[src/rtl/serial_add_pkg.sv]
// rtl/serial_add_pkg.sv - shared state encoding and counter-width helper for serial_chunk_adder
package serial_add_pkg;

    typedef enum logic [1:0] {
        IDLE = 2'd0,
        RUN  = 2'd1,
        DONE = 2'd2
    } state_t;

    // Slice counter width; a single-slice adder still gets a 1-bit counter.
    function automatic int cnt_width(input int nchunk);
        return (nchunk > 1) ? $clog2(nchunk) : 1;
    endfunction

endpackage

[src/rtl/add_slice.sv]
// rtl/add_slice.sv - combinational W-bit slice adder exposing carry-out and carry into its MSB
module add_slice #(
    parameter int W = 2
) (
    input  logic [W-1:0] x,
    input  logic [W-1:0] y,
    input  logic         ci,
    output logic [W-1:0] s,
    output logic         co,
    output logic         c_msb
);

    logic [W:0] full;

    // One extra bit holds the carry out; the carry into the MSB is recovered from the MSB sum bit.
    always_comb begin
        full  = {1'b0, x} + {1'b0, y} + (W+1)'(ci);
        s     = full[W-1:0];
        co    = full[W];
        c_msb = full[W-1] ^ x[W-1] ^ y[W-1];
    end

endmodule

[src/rtl/serial_chunk_adder.sv]
// rtl/serial_chunk_adder.sv - multi-cycle slice-serial adder with start/busy/done; SUBTRACT_EN adds the sub port
module serial_chunk_adder
    import serial_add_pkg::*;
#(
    parameter int WIDTH   = 8,
    parameter int SLICE_W = 2
) (
    input  logic             clk,
    input  logic             rst_n,
    input  logic             start,
    input  logic [WIDTH-1:0] a,
    input  logic [WIDTH-1:0] b,
    input  logic             cin,
`ifdef SUBTRACT_EN
    input  logic             sub,
`endif
    output logic             busy,
    output logic             done,
    output logic [WIDTH-1:0] sum,
    output logic             cout,
    output logic             ovf
);

    localparam int NCHUNK = WIDTH / SLICE_W;
    localparam int CNT_W  = cnt_width(NCHUNK);
    localparam logic [CNT_W-1:0] LAST = CNT_W'(NCHUNK - 1);

    state_t             state;
    logic [CNT_W-1:0]   cnt;
    logic [WIDTH-1:0]   a_sh;
    logic [WIDTH-1:0]   b_sh;
    logic [WIDTH-1:0]   psum;
    logic [WIDTH-1:0]   psum_next;
    logic               carry;
    logic [SLICE_W-1:0] s_slice;
    logic               co_slice;
    logic               cmsb_slice;
    logic               b_inv;
    logic               c_init;

    // Subtraction is a + ~b + 1, so it only changes how b and the initial carry are loaded.
    always_comb begin
`ifdef SUBTRACT_EN
        b_inv  = sub;
        c_init = sub | cin;
`else
        b_inv  = 1'b0;
        c_init = cin;
`endif
    end

    add_slice #(.W(SLICE_W)) u_slice (
        .x     (a_sh[SLICE_W-1:0]),
        .y     (b_sh[SLICE_W-1:0]),
        .ci    (carry),
        .s     (s_slice),
        .co    (co_slice),
        .c_msb (cmsb_slice)
    );

    // Each slice result enters at the top so the LS slice ends at bit 0 after NCHUNK shifts.
    assign psum_next = (psum >> SLICE_W) | (WIDTH'(s_slice) << (WIDTH - SLICE_W));

    // Control FSM plus datapath registers; results only move on the DONE-entry edge.
    always_ff @(posedge clk or negedge rst_n) begin
        if (!rst_n) begin
            state <= IDLE;
            cnt   <= '0;
            a_sh  <= '0;
            b_sh  <= '0;
            psum  <= '0;
            carry <= 1'b0;
            busy  <= 1'b0;
            done  <= 1'b0;
            sum   <= '0;
            cout  <= 1'b0;
            ovf   <= 1'b0;
        end else begin
            done <= 1'b0;
            case (state)
                IDLE, DONE: begin
                    if (start) begin
                        a_sh  <= a;
                        b_sh  <= b_inv ? ~b : b;
                        carry <= c_init;
                        cnt   <= '0;
                        psum  <= '0;
                        busy  <= 1'b1;
                        state <= RUN;
                    end else begin
                        state <= IDLE;
                    end
                end
                RUN: begin
                    a_sh  <= a_sh >> SLICE_W;
                    b_sh  <= b_sh >> SLICE_W;
                    carry <= co_slice;
                    psum  <= psum_next;
                    if (cnt == LAST) begin
                        state <= DONE;
                        busy  <= 1'b0;
                        done  <= 1'b1;
                        sum   <= psum_next;
                        cout  <= co_slice;
                        ovf   <= co_slice ^ cmsb_slice;
                    end else begin
                        cnt <= cnt + 1'b1;
                    end
                end
                default: begin
                    state <= IDLE;
                    busy  <= 1'b0;
                end
            endcase
        end
    end

endmodule

[config.mk]
export PLATFORM = ihp-sg13g2
export DESIGN_NAME = serial_chunk_adder
export DESIGN_NICKNAME = d
export VERILOG_FILES = /design/src/rtl/serial_add_pkg.sv /design/src/rtl/add_slice.sv /design/src/rtl/serial_chunk_adder.sv
export SDC_FILE = /design/constraint.sdc
export NUM_CORES = 1
export LEC_CHECK = 0
export BUFFER_PORTS_ARGS = -buffer_cell sg13g2_buf_4
export CORE_UTILIZATION = 51
export CTS_CLUSTER_DIAMETER = 80
export DETAILED_ROUTE_END_ITERATION = 8
export GPL_TIMING_DRIVEN = 0
export PLACE_DENSITY = 0.76
export SLEW_MARGIN = 20
export SYNTH_ARGS = -nofsm -noshare
export SYNTH_HDL_FRONTEND = slang
export SYNTH_SLANG_ARGS = --single-unit
[constraint.sdc]
create_clock -name clk -period 2.3 [get_ports clk]
set_input_delay 0.23 -clock clk [delete_from_list [all_inputs] [get_ports clk]]
set_output_delay 0.23 -clock clk [all_outputs]
set_load 0.03 [all_outputs]
==> results.md, run 1 <==
* Clock buffer depth at 2
* ANT cells at 0
* First-pass DRT Iterations at 3
* Critical path endpoint: a_sh[6]
* Commonest non-fill, non-tap cell in the layout: buf_4
* Cells after synthesis at 157
* Vias at 1252
* Layout filler cell count at 292
* Slew HR at about nine tenths
* Internal power at around 1.8 mW
* Reg2Reg Depth at 8
* Share of cells above drive strength 1 at about a quarter
* Clk pwr share at between 10% and 20%
* Setup Buffers After CTS at 0
* Static leakage at about 150 nW
* Rows at 20
* Sw frac at around a quarter
* Critical path depth in cells at 8
* Drt wl/cell at between 20 and 25 um
* H-tree Lvls at 3
* Slew at the pin closest to its max-slew limit at ~0.23 ns
* Core ar. at ~5800 um^2
* R2R setup slack at approximately 1.0 ns
* # clock sinks at 39
* Combinational power share at between 30% and 40%
* Final TNS setup at 0 ns
* Final worst path period need at around 1.3 ns
* IO Port Bufs at 31
* Worst Path Required at between 2 and 2.5 ns
* # Max-Cap Violations at 0
* Multi-input gate area at approximately 1000 um^2
* Worst hold path class: in2reg
* Pin count of the biggest net entering global routing at 9
* Number of I/O pins at 32
* Cells along the critical path: nor2b_2, buf_4, buf_1, nor2_2, buf_4, buf_1, a22oi_1, inv_1
* Outcome: complete, no violations
* Antenna violations before repair at 0
* CP max-delay cell: dfrbpq_1
* Drc violations at 0
* Max-fanout violation count at 0
* Post-route ant nets at 0
* Overall die area at around 13000 um^2
* Reported net switching power at 658 uW
* Setup WS post-layout at between 1 and 1.5 ns
* First-pass GRT wire length at ~8.3 mm
* TritonCTS clock tree: built
* Synth Cell Area at approximately 3000 um^2
* All-layer global routing usage at just over 6%
* Sequential Area at between 1500 and 2000 um^2
* RSZ-0062 raised after global routing: no
* Reg-to-reg endpoint: a_sh[6]
* Area Overhead vs Synth at 22.6%
* Syn. warnings at 1
* Final WL at roughly 5 mm
* Max VDD drop at between 9000 and 10000 uV
* Synth Register Bits at 39
* Setup Skew at 0.00422 ns
* Maximum clock rate at 0.784 GHz
* DP Worst Slack at between 0.9 and 1 ns
* Worst Setup SP: state[0]
* Seq pwr share at approximately 57%
* Top delay family on crit path: buffers and inverters
* Reg-to-reg startpoint: state[0]
* Commonest non-fill, non-tap cells in the layout: buf_4, dfrbpq_1, nand2_1, o21ai_1, buf_1
* Vias/cell at about 5.9
* # resized after CTS at 0
* Nets at 234
* PD cells at approximately 660 nW/um^2
* Die span in x at 113 um
* Worst-path clk slew at 0.04 ns
* Total CTS buffers at 9
* Arrival @ worst endpoint at 1.38 ns
* Kind of critical path: reg2reg
* Tap cells at 0
* Register area share after synthesis at roughly 62%
* CTS root buf: buf_4
* Final setup viols at 0
* Post-CTS Hold Fix Bufs at 0
* CP Capture Type: flip-flop
* Average cell area after synthesis at 19.6 um^2
* CP Buf/Inv Count at 5
* Largest stage delay, worst path at 0.22 ns
* Vias in the first global route at roughly 1400
* Final Cycle Share at between 50% and 60%
* Overflow left after global routing at 0
* Synth unique cells at 22
* CP max FO at 8
* Worst Setup Start Kind: flip-flop
* Fin. Hold Viols at 0
* Chip Height at approximately 110 um
* Worst skew pair latency at 0.22 ns
* Post-Syn Nets at roughly 180
* Slew Limit Fails at 0
* RD Place Congestion at between 0.4 and 0.5
* Final HPWL DP at ~3.9 mm
* Starting DRT DRC Count at 44
* Initial Util at between 50% and 60%
-- power by group through the flow --
stage	Combinational, mW	Sequential, mW	Clock, mW
finish	0.766	1.42	0.293
global route	0.841	1.44	0.328
CTS	0.771	1.42	0.300
detailed placement	0.769	1.43	0
global placement	0.719	1.42	0
floorplan	0.443	1.48	0
-- sequential cells by signal, summed over array words and instances (netlist names) --
name,flops
state,2
busy,1
carry,1
ovf,1
b_sh,8
done,1
sum,8
cout,1
a_sh,8
psum,6
cnt,2
-- layout make-up --
type	instances	area share [%]
multi-input cells	100	27.2
repair buffers	46	14.8
flip-flops and latches	39	50.6
plain buffers	8	2.31
clock inverters	1	0.144
inverters	10	1.44
clock buffers	9	3.46
-- cells by family after synthesis --
| family | count (synthesis) | synth area share, % |
|---|---|---|
| AO/OA/AOI/OAI | 42 | 13.0 |
| buffers and inverters | 18 | 4.60 |
| flip-flops | 39 | 62.1 |
| AND/OR/NAND/NOR | 43 | 12.0 |
| multiplexers | 11 | 6.48 |
| XOR/XNOR | 4 | 1.89 |
-- tightest hold or removal path, delay by kind of cell --
family          cells  cell delay (ns)
simple gates        1             0.06
compound gates      1             0.03
buf+inv             1             0.06
-- cells in the mapped netlist (all sizes together) --
master / n / share of area, %
nand3: 1 / 0.29
o21ai: 18 / 5.3
mux2: 11 / 6.5
nand2b: 4 / 1.4
a21oi: 14 / 4.1
xor2: 2 / 0.94
a21o: 1 / 0.41
nor2: 5 / 1.3
buf: 8 / 2.8
a22oi: 9 / 3.2
or2: 1 / 0.29
nand2: 18 / 4.2
inv: 10 / 1.8
dfrbpq: 39 / 62
nand3b: 1 / 0.41
nor2b: 2 / 0.83
and2: 11 / 3.2
xnor2: 2 / 0.94
-- through the flow --
stage                     hold WS (ns)  utilization [%]  cells  area, um^2  total power [mW]
after floorplan                  0.263                -    157        3080              1.92
after global placement           0.271             60.4    188        3530              2.14
after detailed placement         0.277             62.3    203        3640              2.20
after CTS                        0.182             64.6    213        3770              2.49
after global routing             0.173             64.6    213        3770              2.61
final                            0.191             64.6    213        3770              2.48
-- metal layers --
metal | vias up | routed length [um] | GRT usage, %
Metal5 | - | 0 | 0
Metal4 | 0 | 22 | 0
Metal3 | 6 | 2350 | 10.2
Metal2 | 571 | 2700 | 14.7
Metal1 | 675 | - | -
-- worst min path at each step --
| stage | start | to | slack (ns) | cells past startpoint |
|---|---|---|---|---|
| final | start | busy | 0.19 | 3 |
| after global routing | b[6] | b_sh[6] | 0.17 | 3 |
| after CTS | start | busy | 0.18 | 3 |
| after detailed placement | b_sh[6] | b_sh[4] | 0.28 | 2 |
| after global placement | a_sh[5] | a_sh[3] | 0.27 | 2 |
| after floorplan | a_sh[6] | a_sh[4] | 0.26 | 2 |
No activity file was read; power rests on OpenSTA's default activity.
==> run 2: changes to the inputs <==
ABC_AREA = 1   (was unset)
CORE_UTILIZATION = 49   (was 51)
clock period = 1.1 ns   (was 2.3 ns; I/O delays follow)
==> run 2 against run 1 <==
Against the previous run:
- synthesized cell count is 15% higher
- clock power is 100% higher
- largest cell class unchanged
- core utilization is 0.10 points higher
- worst hold slack worse by 0.13 ns
- setup slack worse by 0.93 ns
- total power is 130% higher
==> results.md, run 2 <==
* Tap cells at 0 (unchanged)
* Top area cells in the synthesized netlist: dfrbpq_1, nand2_1, inv_1
* Drc violations at 0 (unchanged)
* Metal4 Wirelength at 158 um (+620%)
* Max-fanout violation count at 0 (unchanged)
* RD Place Congestion at 0.467 (-2.5%)
* Chip Height at 115 um (+1.7%)
* PD cells at 1450 nW/um^2 (+120%)
* Worst skew pair latency at 0.22 ns (about the same)
* Worst Setup SP: state[0]
* Layout Cells excl Fill at 242 (+14%)
* Arrival @ worst endpoint at 1.08 ns (-0.30 ns)
* Synth cell count leaders: dfrbpq_1, nand2_1, inv_1
* Commonest non-fill, non-tap cell in the layout: buf_4
* Syn. warnings at 1 (unchanged)
* Overall die area at 13100 um^2 (+3.4%)
* Wire length on Metal3 at 2.26 mm (-3.6%)
* Vias/cell at 5.76 (-2.0%)
* Number of I/O pins at 32 (unchanged)
* Dpl cells at 226 (+11%)
* First-pass GRT wire length at 8.99 mm (+8.5%)
* Starting DRT DRC Count at 44 (unchanged)
* Layout filler cell count at 316 (+8.2%)
* Synth unique cells at 19 (-14%)
* Overflow left after global routing at 0 (unchanged)
* Fin. Hold Viols at 0 (unchanged)
* Slew at the pin closest to its max-slew limit at 0.239 ns (+0.00433 ns)
* Post-route ant nets at 0 (unchanged)
* CP max FO at 8 (unchanged)
* Area Overhead vs Synth at 24.7%
* Worst-path clk slew at 0.04 ns (about the same)
* CTS root buf: buf_4
* # clock sinks at 39 (unchanged)
* Rows at 20 (unchanged)
* Final HPWL DP at 4.24 mm (+9.7%)
* IO Port Bufs at 31 (unchanged)
* Kind of critical path: reg2reg
* ANT cells at 0 (unchanged)
* Register area share after synthesis at 61.5% (-0.55 points)
* CP Capture Type: flip-flop
* Slew HR at 90.5% (-0.17 points)
* Nets at 263 (+12%)
* Vias in the first global route at 1468 (+7.3%)
* TritonCTS clock tree: built
* Share of cells above drive strength 1 at 23.1% (-0.80 points)
* Clock buffer depth at 2 (unchanged)
* Drt wl/cell at 22.8 um (-4.3%)
* Post-CTS Hold Fix Bufs at 0 (unchanged)
* Synth Cell Area at 3110 um^2 (+0.88%)
* RSZ-0062 raised after global routing: no
* Final setup viols at 0 (unchanged)
* Post-Syn Nets at 201 (+14%)
* Hold WS at 0.0570 ns (-0.134 ns)
* H-tree Lvls at 3 (unchanged)
* Hold Crit Start: a[7]
* Initial Util at 51.9% (-0.82 points)
* Maximum clock rate at 0.991 GHz (+26%)
* Cells after synthesis at 181 (+15%)
* Pin count of the biggest net entering global routing at 9 (unchanged)
* Outcome: complete, no violations
* Wl on Metal2 at 3.09 mm (+15%)
* Max VDD drop at 14600 uV (+59%)
* Total CTS buffers at 9 (unchanged)
* Synth Register Bits at 39 (unchanged)
* Final TNS setup at 0 ns (unchanged)
* Die span in x at 115 um (+1.7%)
* Final WL at 5.51 mm (+8.7%)
* Prevailing post-synth register cell: dfrbpq_1
* First-pass DRT Iterations at 4 (+1)
* Total power at 5.60 mW (+130%)
* All-layer global routing usage at 6.42% (+0.33 points)
* Antenna violations before repair at 0 (unchanged)
* Synth top area share at 61.5% (-0.55 points)
* Final Cycle Share at 91.7% (+36 points)
* Worst hold path class: in2reg
* Core ar. at 5990 um^2 (+2.5%)
* Commonest non-fill, non-tap cells in the layout: buf_4, nand2_1, dfrbpq_1
* Slew Limit Fails at 0 (unchanged)
* Setup Skew at 0.00372 ns (-0.000503 ns)
* Final worst path period need at 1.01 ns (-0.266 ns)
* Largest registers: a_sh: 8 flops, b_sh: 8 flops, sum: 8 flops
* Average cell area after synthesis at 17.2 um^2 (-12%)
* Worst Setup Start Kind: flip-flop
* Static leakage at 155 nW (+0.69%)
* # Max-Cap Violations at 0 (unchanged)
* Vias at 1394 (+11%)
* Worst Path Required at 1.18 ns (-1.23 ns)
* Reg-to-reg startpoint: state[0]
* Synth area leader: dfrbpq_1
-- run 2: metal layers --
| layer | global-route usage, % | part of all wire (%) | vias up |
|---|---|---|---|
| Metal5 | 0 | 0 | - |
| Metal4 | 0.0368 | 2.9 | 0 |
| Metal3 | 9.80 | 41 | 38 |
| Metal2 | 16.7 | 56 | 608 |
| Metal1 | - | - | 748 |
-- run 2: final timing paths --
kind,slack [ns],cells past startpoint,endpoint
max,0.09,7,a_sh[4]
min,0.06,3,a_sh[7]
max reg2reg,0.09,7,a_sh[4]
min in group asynchronous,0.25,2,sum[6]
min reg2reg,0.30,2,a_sh[7]
max in group asynchronous,0.53,3,b_sh[6]
-- run 2: stage by stage --
step	worst slack (ns)	util [%]	area, um^2
after floorplan	0.269	-	3110
after global placement	0.104	59.4	3560
after detailed placement	-0.131	61.1	3660
after CTS	0.00529	63.6	3810
after global routing	0.00875	64.7	3870
final	0.0912	64.7	3870
-- run 2: power breakdown --
group / internal [mW] / switching [mW]
logic: 0.852 / 1.09
registers: 2.86 / 0.203
clock network: 0.302 / 0.296
-- run 2: timing repair --
action                                  4_1_cts  5_1_grt
endpoints found under the setup margin       22       28
setup buffers                                 0        6
pin swaps                                     1        2
cloned                                        0        0
gates resized for setup                       5        5
-- run 2: cell type report --
type	count	area, um^2	area share [%]
clock inverter	1	5.44	0.141
clock buffer	9	131	3.37
sequential	39	1910	49.4
buffer	7	88.9	2.30
inverter	35	192	4.96
timing repair buffer	51	630	16.3
multi-input combinational	100	914	23.6
-- run 2: logic make-up (layout without fill, tap and decap cells) --
| group | count (synthesis) | after routing | share of synthesized area [%] |
|---|---|---|---|
| xor+xnor | 1 | 1 | 0.467 |
| simple gates | 65 | 65 | 16.7 |
| buf+inv | 42 | 103 | 9.05 |
| flops | 39 | 39 | 61.5 |
| compound gates | 34 | 34 | 12.3 |
-- run 2: critical path: stages (launching register included) --
cell      delay, ns
dfrbpq_2       0.20
inv_1          0.06
nor2_2         0.10
buf_8          0.10
nor2_2         0.05
buf_4          0.11
buf_4          0.09
a221oi_1       0.15
==> run 3: changes to the inputs <==
SETUP_SLACK_MARGIN = 0.5   (was unset)
SLEW_MARGIN = unset   (was 20)
==> run 3 against run 2 <==
Against the previous run:
- fmax is 2.5% higher
- sequential cell count unchanged
- core utilization is 14 points higher
- clock-buffer cell count up 6
- setup slack improved by 0.025 ns
- sequential power rose by 5%
- register-to-register slack better by 0.02 ns
- critical path depth up 1
- combinational power increased by 78%
- clock power is 19% higher
- largest cell class unchanged
- highest routed layer unchanged
==> results.md, run 3 (synthesis gave the netlist of run 2 again) <==
* Slew HR at 90.9% (+0.43 points)
* CP most frequent cell: nand2_1
* Worst hold path depth at 3 (unchanged)
* Final TNS setup at 0 ns (unchanged)
* Largest registers: a_sh: 8 flops, b_sh: 8 flops, sum: 8 flops
* Final setup viols at 0 (unchanged)
* Reported net switching power at 2.25 mW (+42%)
* CP Capture Type: flip-flop
* Vias at 1787 (+28%)
* Wire length on Metal3 at 2.84 mm (+26%)
* Worst Setup SP: state[0]
* Overflow left after global routing at 0 (unchanged)
* Worst Setup Start Kind: flip-flop
* Clk pwr share at 9.6% (-1.1 points)
* Max VDD drop at 22500 uV (+54%)
* Overall die area at 13100 um^2 (unchanged)
* Chip Height at 115 um (unchanged)
* First-pass DRT Iterations at 4 (unchanged)
* R2R setup slack at 0.12 ns (+0.02 ns)
* IO Port Bufs at 31 (unchanged)
* Number of I/O pins at 32 (unchanged)
* CP max FO at 8 (unchanged)
* Final WL at 8.12 mm (+48%)
* Vias/cell at 6.50 (+13%)
* Final HPWL DP at 4.32 mm (+1.8%)
* Final worst path period need at 0.984 ns (-0.0249 ns)
* CP max-delay cell: dfrbpq_2
* Worst-path clk slew at 0.04 ns (about the same)
* Drc violations at 0 (unchanged)
* Fin. Hold Viols at 0 (unchanged)
* RD Place Congestion at 0.457 (-2.2%)
* Maximum clock rate at 1.02 GHz (+2.5%)
* Arrival @ worst endpoint at 1.09 ns (about the same)
* Antenna violations before repair at 0 (unchanged)
* Seq pwr share at 43.5% (-11 points)
* Drt wl/cell at 29.5 um (+30%)
* Reg2Reg Depth at 8 (+1)
* # clock sinks at 39 (unchanged)
* All-layer global routing usage at 8.08% (+1.7 points)
* Worst skew pair latency at 0.23 ns (about the same)
* Reg-to-reg endpoint: cout
* Share of cells above drive strength 1 at 41.8% (+19 points)
* Core ar. at 5990 um^2 (unchanged)
* Commonest non-fill, non-tap cells in the layout: buf_1, inv_1, buf_4
* PD cells at 1570 nW/um^2 (+8.7%)
* Starting DRT DRC Count at 241 (+450%)
* TritonCTS clock tree: built
* Final Cycle Share at 89.4% (-2.3 points)
* Tap cells at 0 (unchanged)
* Die span in x at 115 um (unchanged)
* Dpl cells at 227 (+0.44%)
* Critical path endpoint: cout
* Cells along the critical path: nand2b_2, a21oi_2, nor2_2, buf_4, buf_8, buf_16, nand2_1, nand2_1
* Slew at the pin closest to its max-slew limit at 0.229 ns (-0.0108 ns)
* Nets at 290 (+10%)
* Commonest non-fill, non-tap cell in the layout: buf_1
* Worst Path Required at 1.20 ns (+0.02 ns)
* Setup Skew at 0.00650 ns (+0.00278 ns)
* Initial Util at 51.9% (unchanged)
* Wl on Metal2 at 4.37 mm (+41%)
* Slew Limit Fails at 0 (unchanged)
* Post-CTS Hold Fix Bufs at 0 (unchanged)
* Total CTS buffers at 9 (unchanged)
* Max-fanout violation count at 0 (unchanged)
* Kind of critical path: reg2reg
* Layout Cells excl Fill at 275 (+14%)
* ANT cells at 0 (unchanged)
* Reg-to-reg startpoint: state[0]
* RSZ-0062 raised after global routing: yes
* Rows at 20 (unchanged)
* Clock buffer depth at 2 (unchanged)
* H-tree Lvls at 3 (unchanged)
* Area Overhead vs Synth at 51.2%
* First-pass GRT wire length at 11.2 mm (+24%)
* Combinational power share at 46.9% (+12 points)
* Worst hold path class: in2reg
* # Max-Cap Violations at 0 (unchanged)
* Vias in the first global route at 1630 (+11%)
* Sw frac at 30.5% (+2.1 points)
* Metal4 Wirelength at 916 um (+480%)
* Internal power at 5.13 mW (+28%)
* CTS root buf: buf_4
* Outcome: complete, no violations
* Largest stage delay, worst path at 0.23 ns (+0.03 ns)
* Post-route ant nets at 0 (unchanged)
* Static leakage at 137 nW (-12%)
* Pin count of the biggest net entering global routing at 9 (unchanged)
==> run 3: worst max-delay path, delay by kind of cell (launching register included) <==
kind / cells / cell delay [ns]
and+or+nand+nor: 4 / 0.29
AOI/OAI and AO/OA: 1 / 0.11
DFF: 1 / 0.23
buffers and inverters: 3 / 0.23
==> run 3: final cells by class <==
cell class	instances	area [um^2]
plain buffers	7	154
clock inverters	1	5.44
fillers	198	1290
repair buffers	78	1210
inverters	35	200
multi-input cells	100	1010
flip-flops and latches	39	1940
clock buffers	15	174
==> run 3: layer usage <==
layer	GRT usage [%]	part of all wire [%]
Metal5	0	0
Metal4	0.442	11
Metal3	10.4	35
Metal2	23.1	54
==> run 3: through the flow <==
| step | hold WS (ns) | instance area (um^2) | setup slack, ns | total power, mW | util (%) |
|---|---|---|---|---|---|
| after floorplan | 0.207 | 3120 | 0.302 | 4.24 | - |
| after global placement | 0.280 | 3570 | 0.195 | 4.75 | 59.6 |
| after detailed placement | 0.285 | 3680 | -0.0179 | 4.90 | 61.5 |
| after CTS | 0.0557 | 4480 | 0.230 | 6.68 | 74.8 |
| after global routing | 0.0325 | 4700 | 0.0804 | 7.68 | 78.4 |
| final | 0.0545 | 4700 | 0.116 | 7.38 | 78.4 |
==> run 3: how the worst min path moves through the flow <==
| stage | startpoint | to |
|---|---|---|
| 6_report | a[7] | a_sh[7] |
| 3_3_place_gp | psum[4] | psum[4] |
| 2_1_floorplan | rst_n | a_sh[0] |
| 5_1_grt | a[7] | a_sh[7] |
| 3_5_place_dp | psum[2] | sum[0] |
| 4_1_cts | a[6] | a_sh[6] |
==> run 3: what timing repair did <==
action | in CTS | in global routing
endpoints found under the setup margin | 67 | 51
setup buffers | 21 | 11
pin swaps | 13 | 11
resized for setup | 73 | 24
==> run 3: power by group through the flow <==
stage / combinational (mW) / sequential [mW] / clock [mW]
6_report: 3.46 / 3.21 / 0.710
5_1_grt: 3.65 / 3.24 / 0.786
4_1_cts: 2.83 / 3.15 / 0.700
3_5_place_dp: 1.79 / 3.10 / 0
3_3_place_gp: 1.67 / 3.08 / 0
2_1_floorplan: 1.03 / 3.21 / 0
